--- config.mk ---
export PLATFORM = ihp-sg13g2
export DESIGN_NAME = fib_req_scheduler
export DESIGN_NICKNAME = d
export VERILOG_FILES = /design/src/rtl/fib_sched_pkg.sv /design/src/rtl/fib_core.sv /design/src/rtl/fib_req_scheduler.sv
export SDC_FILE = /design/constraint.sdc
export NUM_CORES = 1
export LEC_CHECK = 0
export BUFFER_PORTS_ARGS = -buffer_cell sg13g2_buf_2
export CORE_UTILIZATION = 30
export DETAILED_ROUTE_END_ITERATION = 8
export SYNTH_ARGS = -nofsm -noshare
export SYNTH_HDL_FRONTEND = slang
export SYNTH_SLANG_ARGS = --single-unit
--- constraint.sdc ---
create_clock -name clk -period 2.3 [get_ports clk]
set_input_delay 0 -clock clk [delete_from_list [all_inputs] [get_ports clk]]
set_output_delay 0 -clock clk [all_outputs]
set_load 0.01 [all_outputs]
--- src/rtl/fib_sched_pkg.sv ---
`default_nettype none
// +----------------------------------------------------------------------+
// | fib_sched_pkg : FSM state type and round-robin helper for the        |
// |                 Fibonacci request scheduler.        Revision: 1.0    |
// +----------------------------------------------------------------------+
package fib_sched_pkg;

  typedef enum logic [1:0] {
    IDLE = 2'd0,
    STEP = 2'd1,
    RESP = 2'd2
  } state_e;

  function automatic int rr_next(input int cur, input int n);
    return (cur + 1 >= n) ? 0 : cur + 1;
  endfunction

endpackage
`default_nettype wire

--- src/rtl/fib_core.sv ---
`default_nettype none
// +----------------------------------------------------------------------+
// | fib_core : Fibonacci stepping datapath (cur <= cur+prev, prev <= cur) |
// |            with carry-out of the addition.      Revision: 1.0        |
// +----------------------------------------------------------------------+
module fib_core #(
  parameter int DATA_WIDTH = 32
) (
  input  logic                  clk,
  input  logic                  reset,
  input  logic                  clear,
  input  logic                  step,
  output logic [DATA_WIDTH-1:0] cur,
  output logic                  carry
);

  logic [DATA_WIDTH-1:0] cur_q;
  logic [DATA_WIDTH-1:0] prev_q;
  logic [DATA_WIDTH:0]   sum;

  assign sum = {1'b0, cur_q} + {1'b0, prev_q};

  // Cleared state is (F0, F(-1)) = (1, 0) so the first step yields F1 = 1.
  always_ff @(posedge clk) begin
    if (reset || clear) begin
      cur_q  <= DATA_WIDTH'(1);
      prev_q <= '0;
    end else if (step) begin
      cur_q  <= sum[DATA_WIDTH-1:0];
      prev_q <= cur_q;
    end
  end

  assign cur   = cur_q;
  assign carry = sum[DATA_WIDTH];

endmodule
`default_nettype wire

--- src/rtl/fib_req_scheduler.sv ---
`default_nettype none
// +----------------------------------------------------------------------+
// | fib_req_scheduler : round-robin sharing of one Fibonacci datapath    |
// |                     among NUM_REQ requesters.     Revision: 1.0      |
// +----------------------------------------------------------------------+
module fib_req_scheduler
  import fib_sched_pkg::*;
#(
  parameter int DATA_WIDTH = 32,
  parameter int NUM_REQ    = 4,
  parameter int IDX_WIDTH  = 6,
  parameter int ID_WIDTH   = $clog2(NUM_REQ)
) (
  input  logic                           clk,
  input  logic                           reset,
  input  logic [NUM_REQ-1:0]             req_valid,
  input  logic [NUM_REQ*IDX_WIDTH-1:0]   req_idx,
  output logic [NUM_REQ-1:0]             req_ready,
  output logic                           resp_valid,
  input  logic                           resp_ready,
  output logic [ID_WIDTH-1:0]            resp_id,
  output logic [DATA_WIDTH-1:0]          resp_data,
  output logic                           resp_ovf
);

  state_e                state_q, state_d;
  logic [IDX_WIDTH-1:0]  cnt_q, cnt_d;
  logic [ID_WIDTH-1:0]   id_q, id_d;
  logic [ID_WIDTH-1:0]   last_q, last_d;
  logic                  ovf_q, ovf_d;

  logic                  found;
  logic [ID_WIDTH-1:0]   win;
  logic [ID_WIDTH-1:0]   cand;
  logic [IDX_WIDTH-1:0]  sel_idx;
  logic                  core_clear, core_step, core_carry;
  logic [DATA_WIDTH-1:0] core_cur;

  // Search starts one past the last winner, so every requester gets a turn.
  always_comb begin
    found = 1'b0;
    win   = '0;
    cand  = ID_WIDTH'(rr_next(int'(last_q), NUM_REQ));
    for (int k = 0; k < NUM_REQ; k++) begin
      if (!found && req_valid[cand]) begin
        found = 1'b1;
        win   = cand;
      end
      cand = ID_WIDTH'(rr_next(int'(cand), NUM_REQ));
    end
  end

  assign sel_idx = IDX_WIDTH'(req_idx >> (int'(win) * IDX_WIDTH));

  always_comb begin
    state_d    = state_q;
    cnt_d      = cnt_q;
    id_d       = id_q;
    last_d     = last_q;
    ovf_d      = ovf_q;
    core_clear = 1'b0;
    core_step  = 1'b0;
    req_ready  = '0;
    resp_valid = 1'b0;
    case (state_q)
      IDLE: begin
        if (found && !reset) begin
          req_ready  = NUM_REQ'(1) << win;
          cnt_d      = sel_idx;
          id_d       = win;
          last_d     = win;
          ovf_d      = 1'b0;
          core_clear = 1'b1;
          state_d    = STEP;
        end
      end
      STEP: begin
        if (cnt_q == '0) begin
          state_d = RESP;
        end else begin
          core_step = 1'b1;
          cnt_d     = cnt_q - IDX_WIDTH'(1);
          ovf_d     = ovf_q | core_carry;
        end
      end
      RESP: begin
        resp_valid = 1'b1;
        if (resp_ready) begin
          state_d = IDLE;
        end
      end
      default: state_d = IDLE;
    endcase
  end

  always_ff @(posedge clk) begin
    if (reset) begin
      state_q <= IDLE;
      cnt_q   <= '0;
      id_q    <= '0;
      last_q  <= ID_WIDTH'(NUM_REQ - 1);
      ovf_q   <= 1'b0;
    end else begin
      state_q <= state_d;
      cnt_q   <= cnt_d;
      id_q    <= id_d;
      last_q  <= last_d;
      ovf_q   <= ovf_d;
    end
  end

  fib_core #(
    .DATA_WIDTH (DATA_WIDTH)
  ) u_core (
    .clk   (clk),
    .reset (reset),
    .clear (core_clear),
    .step  (core_step),
    .cur   (core_cur),
    .carry (core_carry)
  );

  assign resp_id   = id_q;
  assign resp_data = core_cur;
  assign resp_ovf  = ovf_q;

endmodule
`default_nettype wire

=== Word level (Yosys, flattened, before mapping) ===
Index checks and enable logic that the tools add are counted.

* Bits in registers: 77

* Add/subtract/negate cells: 6
* Multipliers: 1
* Order comparisons: 8
* Equality and inequality tests: 6
* Shift-type cells: 2
* Multiplexer cells: 37
* Bitwise logic cells: 1
* Reductions and logical operators: 15

{| class="wikitable"
|+ Operator list
! kind !! number
|-
| $add 32x32->33 || 1
|-
| $shr 24x5->6 || 1
|-
| $mux 2 || 11
|-
| $mux 1 || 15
|-
| $add 2x1->3 const B || 4
|-
| $ge 3x3->1 const B || 4
|-
| $lt 2x3->1 const B || 4
|-
| $mux 6 || 2
|-
| $pmux 6 s2 || 1
|-
| $bmux 1 s2 || 4
|-
| $mux 4 || 2
|-
| $ne 2x2->1 const B || 4
|-
| $logic_not 6->1 || 1
|-
| $pmux 2 s3 || 1
|-
| $reduce_and 3->1 || 2
|-
| $sub 6x1->6 const B || 1
|-
| $logic_and 1x1->1 || 4
|-
| $logic_not 1->1 || 4
|-
| $mul 2x2->4 const B || 1
|-
| $shl 1x2->4 const A || 1
|-
| $eq 2x1->1 const B || 1
|-
| $eq 2x2->1 const B || 1
|-
| $logic_not 2->1 || 1
|-
| $pmux 1 s2 || 1
|-
| other kinds (4) || 4
|}

=== Depth between registers and ports, before layout ===
Gate-level depths: netlist (run 1).

* Word-level depth: 20
* Depth in mapped cells: 13
* Depth with buffers taken out: 11

=== Cells and area by module ===
A second synthesis (run 1) with hierarchy kept.

* Cells, all modules: 666
* Area, all modules: 9657.8 sq um

{| class="wikitable"
|+ Modules (own cells, without submodules)
! module !! instances !! cells an instance !! area an instance (sq um)
|-
| fib_core || 1 || 557 || 7977.7
|-
| fib_req_scheduler || 1 || 109 || 1680.1
|}

=== Worst setup path before layout (run 1) ===
No wires, ideal clock.

* Path type: reg-to-reg
* Start: register u_core.cur_q[1], in the netlist u_core.cur[1]
* End: register u_core.cur_q[20], in the netlist u_core.cur[20]
* Library setup time: 0.122 ns
* Data arrival time: 1.747 ns
* Required time: 2.178 ns
* Path slack: 0.431 ns
* Cell stages (with the launch flop): 13
* Path buffers: 1
* Path through: dfrbpq_1 > or2_1 > a221oi_1 > o21ai_1 > a221oi_1 > buf_2 > o21ai_1 > a221oi_1 > or2_1 > a221oi_1 > or3_1 > a21oi_2 > mux2_1

* Cells in the longest elaborated chain, start to end: 1

{| class="wikitable"
|+ RTL lines
! item !! RTL line !! text
|-
| start: declaration || fib_core.sv:17 || <nowiki>logic [DATA_WIDTH-1:0] cur_q;</nowiki>
|-
| start signal: assignment || fib_core.sv:29 || <nowiki>cur_q <= sum[DATA_WIDTH-1:0];</nowiki>
|-
| $add 32x32->33 || fib_core.sv:21 || <nowiki>assign sum = {1'b0, cur_q} + {1'b0, prev_q};</nowiki>
|}

Every way passes these cells.
A chain may end at the register's enable or synchronous reset.

=== Worst setup path in the final report (run 1) ===
* Start: register u_core.prev_q[1]
* End: register u_core.cur_q[31], in the netlist u_core.cur[31]

* Cells in the longest elaborated chain, start to end: 1

{| class="wikitable"
|+ RTL lines
! item !! RTL line !! text
|-
| start: declaration || fib_core.sv:18 || <nowiki>logic [DATA_WIDTH-1:0] prev_q;</nowiki>
|-
| start signal: assignment || fib_core.sv:30 || <nowiki>prev_q <= cur_q;</nowiki>
|-
| $add 32x32->33 || fib_core.sv:21 ||
|}

Every way passes these cells.

==> results of run 1 <==
-- power by group through the flow --
stage	clock network (mW)	registers, mW	logic, mW
6_report	1.50	1.91	0.528
5_1_grt	1.59	1.91	0.589
4_1_cts	1.54	1.91	0.532
3_5_place_dp	0	1.92	0.528
3_3_place_gp	0	1.92	0.523
2_1_floorplan	0	1.92	0.364
-- worst max-delay path, cell delays in order, from the launching register on --
cell	delay [ns]
sg13g2_dfrbpq_1	0.20
sg13g2_or2_1	0.13
sg13g2_a221oi_1	0.14
sg13g2_buf_2	0.12
sg13g2_o21ai_1	0.08
sg13g2_a221oi_1	0.25
sg13g2_a21o_1	0.20
sg13g2_a21o_1	0.24
sg13g2_o21ai_1	0.16
sg13g2_and3_1	0.12
sg13g2_nor4_2	0.15
sg13g2_xor2_1	0.13
sg13g2_nor2_1	0.04
-- layer usage --
layer	part of all wire	wire (µm)	up-vias	track usage
Metal1	-	-	2745	-
Metal3	0.46	8867	39	0.09248
Metal5	0	0	-	0
Metal2	0.52	10030	2164	0.1306
Metal4	0.011	211	0	0
-- area by class of cell --
| type | instances | area, µm² |
|---|---|---|
| Clock buffer | 17 | 749.3 |
| Inverter | 29 | 159.7 |
| Fill cell | 2112 | 20510 |
| Tie cell | 77 | 558.8 |
| Timing Repair Buffer | 123 | 1049 |
| Clock inverter | 3 | 16.33 |
| Sequential cell | 77 | 3772 |
| Multi-Input combinational cell | 558 | 5505 |
-- metrics by stage --
step	TNS [ns]	setup slack (ns)
6_report	0	0.2302
5_1_grt	-0.0009757	-0.0009757
4_1_cts	0	0.1350
3_5_place_dp	0	0.1437
3_3_place_gp	0	0.2465
2_1_floorplan	0	0.4309
-- path summary, 6_finish.rpt --
check,depth (start not counted),end,slack (ns),start
setup reg to reg,12,u_core.cur[31]$_SDFFE_PP0P_,0.23,u_core.prev_q[1]$_SDFFE_PP0P_
hold / removal,4,cnt_q[5]$_SDFFE_PP0P_,0.08,req_idx[11]
hold reg to reg,2,resp_id[1]$_SDFFE_PP0P_,0.30,resp_id[1]$_SDFFE_PP0P_
setup / recovery,12,u_core.cur[31]$_SDFFE_PP0P_,0.23,u_core.prev_q[1]$_SDFFE_PP0P_
-- registers in the layout, summed over array words and instances, names as in the netlist --
| signal | cells |
|---|---|
| cnt_q | 6 |
| u_core.prev_q | 32 |
| last_q | 2 |
| resp_ovf | 1 |
| u_core.cur | 32 |
| resp_id | 2 |
| state_q | 2 |
-- logic make-up (layout without fill, tap and decap cells) --
group	count (synthesis)	in the layout	synth area share
buffers and inverters	93	172	0.07343
flip-flops	77	77	0.3769
XOR/XNOR	54	54	0.07832
AO/OA/AOI/OAI	148	148	0.1497
multiplexers	9	9	0.02828
AND/OR/NAND/NOR	347	347	0.2926
other	1	77	0.0007252
-- cell usage in the layout (no fill, tap or decap), types with 11 or more instances in the layout --
cell and count:
sg13g2_nor3_1 27, sg13g2_buf_2 76, sg13g2_nor4_1 13, sg13g2_inv_1 31
sg13g2_a21oi_1 56, sg13g2_o21ai_1 49, sg13g2_a22oi_1 13, sg13g2_a21o_1 17
sg13g2_a221oi_1 11, sg13g2_buf_1 45, sg13g2_dfrbpq_1 77, sg13g2_nand2b_1 13
sg13g2_xnor2_1 42, sg13g2_or2_1 11, sg13g2_xor2_1 12, sg13g2_nor2_1 97
sg13g2_nand2_1 103, sg13g2_nand3_1 26, sg13g2_and2_1 18, sg13g2_tiehi 77
sg13g2_buf_16 16
-- timing repair --
action / in CTS / in global routing
resized for setup: 0 / 1
setup buffers: 0 / 3
hold endpoints to repair: 4 / 0
endpoints found under the setup margin: 0 / 11
hold buffers: 2 / 0
==> impl_results.rst, run 1 <==
.. list-table::
   :header-rows: 1

   * - Metric
     - Value
   * - Antenna cells
     - 0
   * - Antenna violation net count after detailed routing
     - 0
   * - Number of max-cap violations
     - 0
   * - Worst min-delay path class
     - primary input to flip-flop
   * - CP arrival
     - 2.25 ns
   * - Worst-case clock buffer depth
     - 2
   * - Yosys reg bits
     - 77
   * - Clock power frac
     - 0.381
   * - Count of standard-cell rows
     - 47
   * - First-pass GRT wire length
     - 30900 µm
   * - Die Footprint
     - 47370 µm²
   * - Leading post-synthesis cells by instance count
     - 103 x sg13g2_nand2_1, 97 x sg13g2_nor2_1, 77 x sg13g2_dfrbpq_1, 56 x sg13g2_a21oi_1, 50 x sg13g2_buf_1
   * - Area of the mapped netlist
     - 10010 µm²
   * - Detailed router's first-iteration violation count
     - 223
   * - Number of max-fanout violations in the final report
     - 1
   * - Placement Cell Area
     - 10980 µm²
   * - Critical path fanouts, max
     - 8
   * - CTS tree
     - built
   * - Max VDD drop
     - 5.800 mV
   * - Placeable core area
     - 32320 µm²
   * - DR vias/cell
     - 5.597
   * - Crit path required time
     - 2.48 ns
   * - Final Util
     - 0.3654
   * - Maximum clock skew at final layout
     - 0.007313 ns
   * - Post-Route WL
     - 19110 µm
   * - Horiz. Die Dim
     - 217.7 µm
   * - Internal
     - 3.136 mW
   * - Number of clock sinks seen by CTS
     - 77
   * - Antenna violations before repair
     - 0
   * - Final Instance Area
     - 11810 µm²
   * - Top cell type's share of synthesized area
     - 0.3769
   * - Sequential element share of the synthesized area
     - 0.3769
   * - Status
     - finished, violations left
   * - Total vias in the final route
     - 4948
   * - Period utilization
     - 0.8999
   * - Switch Pwr
     - 0.7983 mW
   * - Finished Layout Cells
     - 884
   * - Top cells by area, synth
     - sg13g2_dfrbpq_1 38%, sg13g2_nand2_1 7.5%, sg13g2_nor2_1 7.0%
   * - DP Wirelength
     - 14940 µm
   * - Class of the most critical setup path
     - flip-flop to flip-flop
   * - Total overflow reported by the global router
     - 0
   * - Measured slew at the worst slew-check pin
     - 0.5063 ns
   * - Cts bufs inserted
     - 17
   * - Total power divided by cell area
     - 333.3 nW/µm²
   * - Hold violation total from the final report
     - 0
   * - Global router's overall resource usage
     - 0.05483
   * - Average routed wire per standard cell
     - 21.62 µm
   * - Number of top-level design ports
     - 71
   * - Most common cell in the synthesized netlist
     - sg13g2_nand2_1
   * - CTS HTree Levels
     - 4
   * - Global placer's final weighted congestion
     - 0.5661
   * - Worst-case hold slack
     - 0.08251 ns
   * - Failing checks
     - fanout limit
   * - Minimum clock period after layout
     - 2.070 ns
   * - Clock Root Buffer
     - sg13g2_buf_8
   * - Tap Cells
     - 0
   * - Fraction of power spent switching nets
     - 0.2028
   * - DRC
     - 0
   * - Number of I/O port buffers
     - 70
   * - Area overhead of the layout relative to synthesis
     - 18.00%
   * - Clock slew at reported path FFs
     - 0.03 ns
   * - Worst skew pair latency
     - 0.29 ns
   * - Number of warnings issued by yosys
     - 1
   * - Overall die height
     - 217.7 µm
   * - Detailed-router iteration count before antenna repair
     - 4
   * - Unique masters post-synth
     - 37
   * - Top cell type by total area after synthesis
     - sg13g2_dfrbpq_1
   * - Initial core utilization
     - 0.3097
   * - Post-synthesis cell count
     - 729
   * - Largest net degree at the start of global routing
     - 17
   * - Placed cells
     - 859
   * - Final Power
     - 3.936 mW
   * - Leakage power
     - 1328 nW
   * - Combinational Power Share
     - 0.134
   * - Element type at the critical path end
     - flip-flop
   * - Total number of nets in the final design
     - 914
   * - Final Max Slew Viols
     - 0
   * - Critical Path Source Type
     - flip-flop
   * - Fmax achieved
     - 0.4831 GHz
   * - Relative max-transition margin
     - 0.7981
   * - Number of global-route vias before repair
     - 5024
   * - Sequential fraction of design power
     - 0.485
   * - Synthesized area per cell
     - 13.73 µm²
   * - Most frequently used flop master after synthesis
     - sg13g2_dfrbpq_1
   * - Final setup violation count
     - 0
   * - Proportion of layout cells with a drive suffix above 1
     - 0.1165
Note: power is estimated with default switching activity, not from simulation.
==> run 2: changes to the inputs <==
==> constraint.sdc (replaced) <==
create_clock -name clk -period 2.1 [get_ports clk]
set_input_delay 0.42 -clock clk [delete_from_list [all_inputs] [get_ports clk]]
set_output_delay 0.42 -clock clk [all_outputs]
set_load 0.01 [all_outputs]
==> run 2 against run 1 <==
Effect of this change: register-to-register slack worse by 0.18 ns; clock power up 9%; critical path type unchanged; critical endpoint is now u_core.cur[20]$_SDFFE_PP0P_; die area unchanged; the flow still finishes with violations (fanout limit); non-clock buffer count up 24.
==> impl_results.rst, run 2 (synthesis gave the netlist of run 1 again) <==
.. list-table::
   :header-rows: 1

   * - Metric
     - Value
   * - Relative max-transition margin
     - 0.8811 (+0.08301)
   * - Antenna violations before repair
     - 0 (unchanged)
   * - Fmax achieved
     - 0.4880 GHz (+1.0%)
   * - Total Negative Setup Slacks
     - 0 ns (unchanged)
   * - CP arrival
     - 2.23 ns (-0.02 ns)
   * - Element type at the critical path end
     - flip-flop
   * - Clock slew at reported path FFs
     - 0.03 ns (about the same)
   * - Number of global-route vias before repair
     - 5210 (+3.7%)
   * - Worst-case clock buffer depth
     - 2 (unchanged)
   * - Total overflow reported by the global router
     - 0 (unchanged)
   * - Antenna violation net count after detailed routing
     - 0 (unchanged)
   * - Worst min-delay path class
     - flip-flop to flip-flop
   * - Period utilization
     - 0.9757 (+0.07583)
   * - Die Footprint
     - 47370 µm² (unchanged)
   * - Max incr delay on CP
     - 0.25 ns (about the same)
   * - Critical Path Source Type
     - flip-flop
   * - Average routed wire per standard cell
     - 21.74 µm (+0.56%)
   * - Crit-path cells
     - or2_1, a221oi_1, buf_2, o21ai_1, a221oi_1, o21ai_1, a221oi_1, or2_1, a221oi_1, or3_1, a21oi_2, mux2_1
   * - Post-Route WL
     - 19740 µm (+3.3%)
   * - Count of standard-cell rows
     - 47 (unchanged)
   * - Number of max-fanout violations in the final report
     - 1 (unchanged)
   * - Detailed-router iteration count before antenna repair
     - 4 (unchanged)
   * - Detailed-routed wire length on Metal3
     - 9108 µm (+2.7%)
   * - Crit path required time
     - 2.28 ns (-0.20 ns)
   * - Fill cell total of the finished layout
     - 2129 (+0.80%)
   * - Number of top-level design ports
     - 71 (unchanged)
   * - Horiz. Die Dim
     - 217.7 µm (unchanged)
   * - First-pass GRT wire length
     - 31880 µm (+3.2%)
   * - Leakage power
     - 1311 nW (-1.2%)
   * - Antenna cells
     - 0 (unchanged)
   * - Placement Cell Area
     - 11110 µm² (+1.2%)
   * - Max VDD drop
     - 4.782 mV (-18%)
   * - CTS HTree Levels
     - 4 (unchanged)
   * - Largest net degree at the start of global routing
     - 17 (unchanged)
   * - Final Util
     - 0.3719 (+0.006456)
   * - Status
     - finished, violations left
   * - Total number of nets in the final design
     - 938 (+2.6%)
   * - Number of max-cap violations
     - 0 (unchanged)
   * - Overall die height
     - 217.7 µm (unchanged)
   * - Measured slew at the worst slew-check pin
     - 0.2981 ns (-0.2081 ns)
   * - Minimum clock period after layout
     - 2.049 ns (-0.02074 ns)
   * - Final setup violation count
     - 0 (unchanged)
   * - Worst skew pair latency
     - 0.30 ns (about the same)
   * - Most common cell after layout, fill and taps aside
     - sg13g2_nand2_1
   * - DP Wirelength
     - 15300 µm (+2.4%)
   * - Critical path fanouts, max
     - 5 (-3)
   * - Largest registers ranked by flip-flop count
     - u_core.cur: 32 flops, u_core.prev_q: 32 flops, cnt_q: 6 flops
   * - Routed Metal2 length
     - 10330 µm (+3.0%)
   * - Initial core utilization
     - 0.3097 (unchanged)
   * - Clock Root Buffer
     - sg13g2_buf_8
   * - Cts bufs inserted
     - 17 (unchanged)
   * - Total power divided by cell area
     - 359.6 nW/µm² (+7.9%)
   * - Proportion of layout cells with a drive suffix above 1
     - 0.1233 (+0.006832)
   * - Global router's overall resource usage
     - 0.05662 (+0.001790)
   * - Final Power
     - 4.321 mW (+9.8%)
   * - Hold violation total from the final report
     - 0 (unchanged)
   * - Final Instance Area
     - 12020 µm² (+1.8%)
   * - Area overhead of the layout relative to synthesis
     - 20.09%
   * - Maximum clock skew at final layout
     - 0.002148 ns (-0.005165 ns)
   * - Number of I/O port buffers
     - 70 (unchanged)
   * - CP max stage cell
     - sg13g2_a221oi_1
   * - Global placer's final weighted congestion
     - 0.5649 (-0.21%)
   * - CTS tree
     - built
   * - Tap Cells
     - 0 (unchanged)
   * - Placeable core area
     - 32320 µm² (unchanged)
   * - Top cell by count, worst path
     - sg13g2_a221oi_1
   * - Final Max Slew Viols
     - 0 (unchanged)
   * - Number of clock sinks seen by CTS
     - 77 (unchanged)
   * - DR vias/cell
     - 5.635 (+0.68%)
   * - Detailed router's first-iteration violation count
     - 253 (+13%)
   * - Finished Layout Cells
     - 908 (+2.7%)
   * - Placed cells
     - 877 (+2.1%)
   * - Failing checks
     - fanout limit
   * - Class of the most critical setup path
     - flip-flop to flip-flop
   * - Routed wl Metal4
     - 299 µm (+42%)
   * - Unrepaired setup endpoints after global routing
     - true
   * - Commonest cells after routing, fill and taps aside
     - 103 x sg13g2_nand2_1, 97 x sg13g2_nor2_1, 77 x sg13g2_tiehi, 77 x sg13g2_buf_2, 75 x sg13g2_dfrbpq_1
   * - DRC
     - 0 (unchanged)
   * - Total vias in the final route
     - 5117 (+3.4%)
## run 2: cell count changes in the layout (fill, tap and decap cells not counted), sizes merged
cell,delta
buf,+26
dlygate4sd3,-2
## run 2: timing repair
item,4_1_cts,5_1_grt
endpoints found under the hold margin,0,0
setup buffers,0,11
endpoints found under the setup margin,0,22
hold buffers,0,0
resized for setup,0,10
## run 2: worst paths after layout
check	start	slack, ns	depth (start not counted)	endpoint
max	u_core.cur[1]$_SDFFE_PP0P_	0.05	12	u_core.cur[20]$_SDFFE_PP0P_
min	resp_id[1]$_SDFFE_PP0P_	0.30	2	resp_id[1]$_SDFFE_PP0P_
max reg2reg	u_core.cur[1]$_SDFFE_PP0P_	0.05	12	u_core.cur[20]$_SDFFE_PP0P_
min reg2reg	resp_id[1]$_SDFFE_PP0P_	0.30	2	resp_id[1]$_SDFFE_PP0P_
## run 2: final cells by class
cell class                 count  area, µm²  area share
inverter                      29      159.7     0.01328
timing repair buffer         147       1207      0.1004
multi-input combinational    558       5552      0.4620
clock buffer                  17      749.3     0.06235
sequential                    77       3776      0.3142
clock inverter                 3      16.33    0.001359
tie                           77      558.8     0.04650
## run 2: stage by stage
stage,setup WS (ns),hold slack [ns]
after floorplan,0.2309,0.2777
after global placement,0.05767,0.2894
after detailed placement,0.01985,0.2941
after CTS,0.002145,0.3012
after global routing,-0.09131,0.3019
final,0.05095,0.2986
## run 2: critical path: cells and delay by family (launching register included)
family / cells / cell delay (ns)
AOI/OAI and AO/OA: 7 / 0.99
and+or+nand+nor: 3 / 0.45
DFF: 1 / 0.19
muxes: 1 / 0.16
buffers and inverters: 1 / 0.13
## run 2: per-layer routing
| layer | up-vias | global-route usage | share of wire |
|---|---|---|---|
| Metal3 | 65 | 0.09520 | 0.46 |
| Metal2 | 2248 | 0.1353 | 0.52 |
| Metal5 | - | 0 | 0 |
| Metal1 | 2804 | - | - |
| Metal4 | 0 | 0 | 0.015 |
## run 2: power breakdown
part | internal (mW) | switching, mW | total, mW
Sequential | 2.06 | 0.0278 | 2.09
Clock | 1.14 | 0.500 | 1.64
Combinational | 0.237 | 0.348 | 0.586
==> run 3: changes to the inputs <==
--- a/config.mk
+++ b/config.mk
@@ -6,6 +6,7 @@
 export NUM_CORES = 1
 export LEC_CHECK = 0
 export BUFFER_PORTS_ARGS = -buffer_cell sg13g2_buf_2
+export CORE_MARGIN = 22
 export CORE_UTILIZATION = 30
 export DETAILED_ROUTE_END_ITERATION = 8
 export SYNTH_ARGS = -nofsm -noshare
==> run 3 against run 2 <==
Effect of this change: the run still ends with fanout limit unresolved; flip-flop and latch count unchanged; non-clock buffer count decreased by 3; routed wire length is 1.2% lower; largest cell class unchanged.
==> impl_results.rst, run 3 (synthesis gave the netlist of run 1 again) <==
.. list-table::
   :header-rows: 1

   * - Metric
     - Value
   * - Antenna violations before repair
     - 0 (unchanged)
   * - Crit path required time
     - 2.28 ns (about the same)
   * - Register-to-register setup slack
     - 0.14 ns (+0.09 ns)
   * - Top cell by count, worst path
     - sg13g2_a221oi_1
   * - Number of I/O port buffers
     - 70 (unchanged)
   * - Final setup violation count
     - 0 (unchanged)
   * - Detailed-router iteration count before antenna repair
     - 4 (unchanged)
   * - Detailed router's first-iteration violation count
     - 249 (-1.6%)
   * - Element type at the critical path end
     - flip-flop
   * - Worst hold endpoint
     - u_core.prev_q[20]$_SDFFE_PP0P_
   * - Clock slew at reported path FFs
     - 0.03 ns (about the same)
   * - R2r endpoint
     - u_core.cur[20]$_SDFFE_PP0P_
   * - Antenna violation net count after detailed routing
     - 0 (unchanged)
   * - Proportion of layout cells with a drive suffix above 1
     - 0.1193 (-0.004011)
   * - Worst hold path cell count
     - 2 (unchanged)
   * - Area overhead of the layout relative to synthesis
     - 19.62%
   * - Post-Route WL
     - 19510 µm (-1.2%)
   * - Hold violation total from the final report
     - 0 (unchanged)
   * - Minimum clock period after layout
     - 1.955 ns (-0.09386 ns)
   * - DR vias/cell
     - 5.547 (-1.6%)
   * - Average routed wire per standard cell
     - 21.55 µm (-0.87%)
   * - Number of clock sinks seen by CTS
     - 77 (unchanged)
   * - Count of standard-cell rows
     - 48 (+2.1%)
   * - DRC
     - 0 (unchanged)
   * - Cts bufs inserted
     - 17 (unchanged)
   * - Placeable core area
     - 33090 µm² (+2.4%)
   * - Max incr delay on CP
     - 0.23 ns (-0.02 ns)
   * - Horiz. Die Dim
     - 226.7 µm (+4.1%)
   * - Maximum clock skew at final layout
     - 0.01323 ns (+0.01108 ns)
   * - Total power divided by cell area
     - 359.4 nW/µm² (about the same)
   * - DP Wirelength
     - 15200 µm (-0.65%)
   * - First-pass GRT wire length
     - 30610 µm (-4.0%)
   * - Start point of the worst hold path
     - u_core.prev_q[20]$_SDFFE_PP0P_
   * - Status
     - finished, violations left
   * - Routed Metal2 length
     - 10010 µm (-3.1%)
   * - Largest net degree at the start of global routing
     - 17 (unchanged)
   * - Fmax achieved
     - 0.5115 GHz (+4.8%)
   * - Number of buffers and inverters on the critical path
     - 1 (unchanged)
   * - Total vias in the final route
     - 5020 (-1.9%)
   * - Critical Path Source Type
     - flip-flop
   * - Overall die height
     - 226.7 µm (+4.1%)
   * - Total number of nets in the final design
     - 935 (-0.32%)
   * - Routed wl Metal4
     - 304 µm (+1.7%)
   * - CTS tree
     - built
   * - Placed cells
     - 872 (-0.57%)
   * - Number of global-route vias before repair
     - 5084 (-2.4%)
   * - Initial core utilization
     - 0.3024 (-0.007249)
   * - Measured slew at the worst slew-check pin
     - 0.4728 ns (+0.1747 ns)
   * - Final Power
     - 4.302 mW (-0.45%)
   * - Most common cell after layout, fill and taps aside
     - sg13g2_nand2_1
   * - Cell depth of the worst flop-to-flop path
     - 12 (unchanged)
   * - Finished Layout Cells
     - 905 (-0.33%)
   * - Commonest cells after routing, fill and taps aside
     - 103 x sg13g2_nand2_1, 97 x sg13g2_nor2_1, 77 x sg13g2_tiehi
   * - Tap Cells
     - 0 (unchanged)
   * - Worst skew pair latency
     - 0.30 ns (about the same)
   * - Critical path fanouts, max
     - 4 (-1)
   * - Final Max Slew Viols
     - 0 (unchanged)
   * - Detailed-routed wire length on Metal3
     - 9192 µm (+0.92%)
   * - Unrepaired setup endpoints after global routing
     - true
   * - Clock Root Buffer
     - sg13g2_buf_8
   * - Relative max-transition margin
     - 0.8114 (-0.06966)
   * - Number of max-fanout violations in the final report
     - 1 (unchanged)
   * - Class of the most critical setup path
     - flip-flop to flip-flop
   * - Failing checks
     - fanout limit
   * - Number of top-level design ports
     - 71 (unchanged)
   * - Period utilization
     - 0.9310 (-0.04470)
   * - Fill cell total of the finished layout
     - 2203 (+3.5%)
   * - Worst min-delay path class
     - flip-flop to flip-flop
   * - Global router's overall resource usage
     - 0.05094 (-0.005682)
   * - Leakage power
     - 1359 nW (+3.6%)
   * - CP arrival
     - 2.13 ns (-0.10 ns)
   * - Final Util
     - 0.3617 (-0.01013)
   * - Total overflow reported by the global router
     - 0 (unchanged)
   * - CP max stage cell
     - sg13g2_a221oi_1
   * - CTS HTree Levels
     - 4 (unchanged)
   * - Reg2Reg Launch Point
     - u_core.cur[1]$_SDFFE_PP0P_
   * - Worst-case clock buffer depth
     - 2 (unchanged)
   * - Family with the most delay on the worst path
     - compound AO/OA/AOI/OAI gates
   * - Crit-path cells
     - or2_1, a221oi_1, buf_2, o21ai_1, a221oi_1, o21ai_1, a221oi_1, or2_1, a221oi_1, or3_1, a21oi_2, mux2_1
   * - Number of max-cap violations
     - 0 (unchanged)
   * - Hold buffers post-CTS
     - 0 (unchanged)
   * - Largest registers ranked by flip-flop count
     - u_core.cur: 32 flops, u_core.prev_q: 32 flops, cnt_q: 6 flops
   * - Global placer's final weighted congestion
     - 0.5469 (-3.2%)
   * - Max VDD drop
     - 26.54 mV (+460%)
   * - Die Footprint
     - 51370 µm² (+8.4%)
   * - Antenna cells
     - 0 (unchanged)
run 3: cell types whose count changed in the layout (fill, tap and decap cells not counted):
cell,change
sg13g2_nor4_2,-2
sg13g2_buf_1,-1
sg13g2_nor4_1,+2
sg13g2_buf_2,-2
run 3: cell type report:
cell class	count	area, µm²	share of cell area
inverter	29	159.7	0.01334
sequential	77	3776	0.3154
timing repair buffer	144	1181	0.09867
tie	77	558.8	0.04668
multi-input combinational	558	5530	0.4620
clock buffer	17	749.3	0.06259
clock inverter	3	16.33	0.001364
run 3: metal layers:
| layer | vias up | global-route usage | part of all wire |
|---|---|---|---|
| Metal3 | 73 | 0.09002 | 0.47 |
| Metal5 | - | 0 | 0 |
| Metal2 | 2156 | 0.1163 | 0.51 |
| Metal4 | 0 | 0 | 0.016 |
| Metal1 | 2791 | - | - |
run 3: worst max path at each step:
stage / start / to / slack, ns / cells after the start
2_1_floorplan: u_core.cur[1]$_SDFFE_PP0P_ / u_core.cur[20]$_SDFFE_PP0P_ / 0.23 / 12
3_3_place_gp: u_core.cur[1]$_SDFFE_PP0P_ / u_core.cur[31]$_SDFFE_PP0P_ / 0.07 / 11
3_5_place_dp: u_core.cur[1]$_SDFFE_PP0P_ / u_core.cur[31]$_SDFFE_PP0P_ / 0.004 / 11
4_1_cts: u_core.cur[1]$_SDFFE_PP0P_ / u_core.cur[31]$_SDFFE_PP0P_ / 0.008 / 11
5_1_grt: u_core.cur[1]$_SDFFE_PP0P_ / u_core.cur[19]$_SDFFE_PP0P_ / -0.07 / 13
6_report: u_core.cur[1]$_SDFFE_PP0P_ / u_core.cur[20]$_SDFFE_PP0P_ / 0.14 / 12
run 3: worst min-delay path, delay by kind of cell, from the launching register on:
| kind | cells | cell delay [ns] |
|---|---|---|
| compound gates | 1 | 0.05 |
| flops | 1 | 0.17 |
| simple gates | 1 | 0.03 |
run 3: what timing repair did:
action | in CTS | in global routing
setup buffers | 2 | 11
setup endpoints to repair | 1 | 18
pin swaps | 1 | 10
gates resized for setup | 0 | 7
run 3: stage by stage:
stage | hold WS, ns | setup slack (ns) | cell area, µm² | setup TNS [ns]
global placement | 0.2867 | 0.06864 | 11070 | 0
global route | 0.3147 | -0.07285 | 11970 | -0.1650
detailed placement | 0.2932 | 0.004328 | 11070 | 0
finish | 0.2959 | 0.1448 | 11970 | 0
floorplan | 0.2777 | 0.2309 | 10560 | 0
CTS | 0.3014 | 0.007938 | 11850 | 0
run 3: power breakdown:
group	total (mW)	switching (mW)	internal, mW
clock	1.64	0.497	1.14
sequential	2.09	0.0259	2.06
combinational	0.572	0.343	0.229
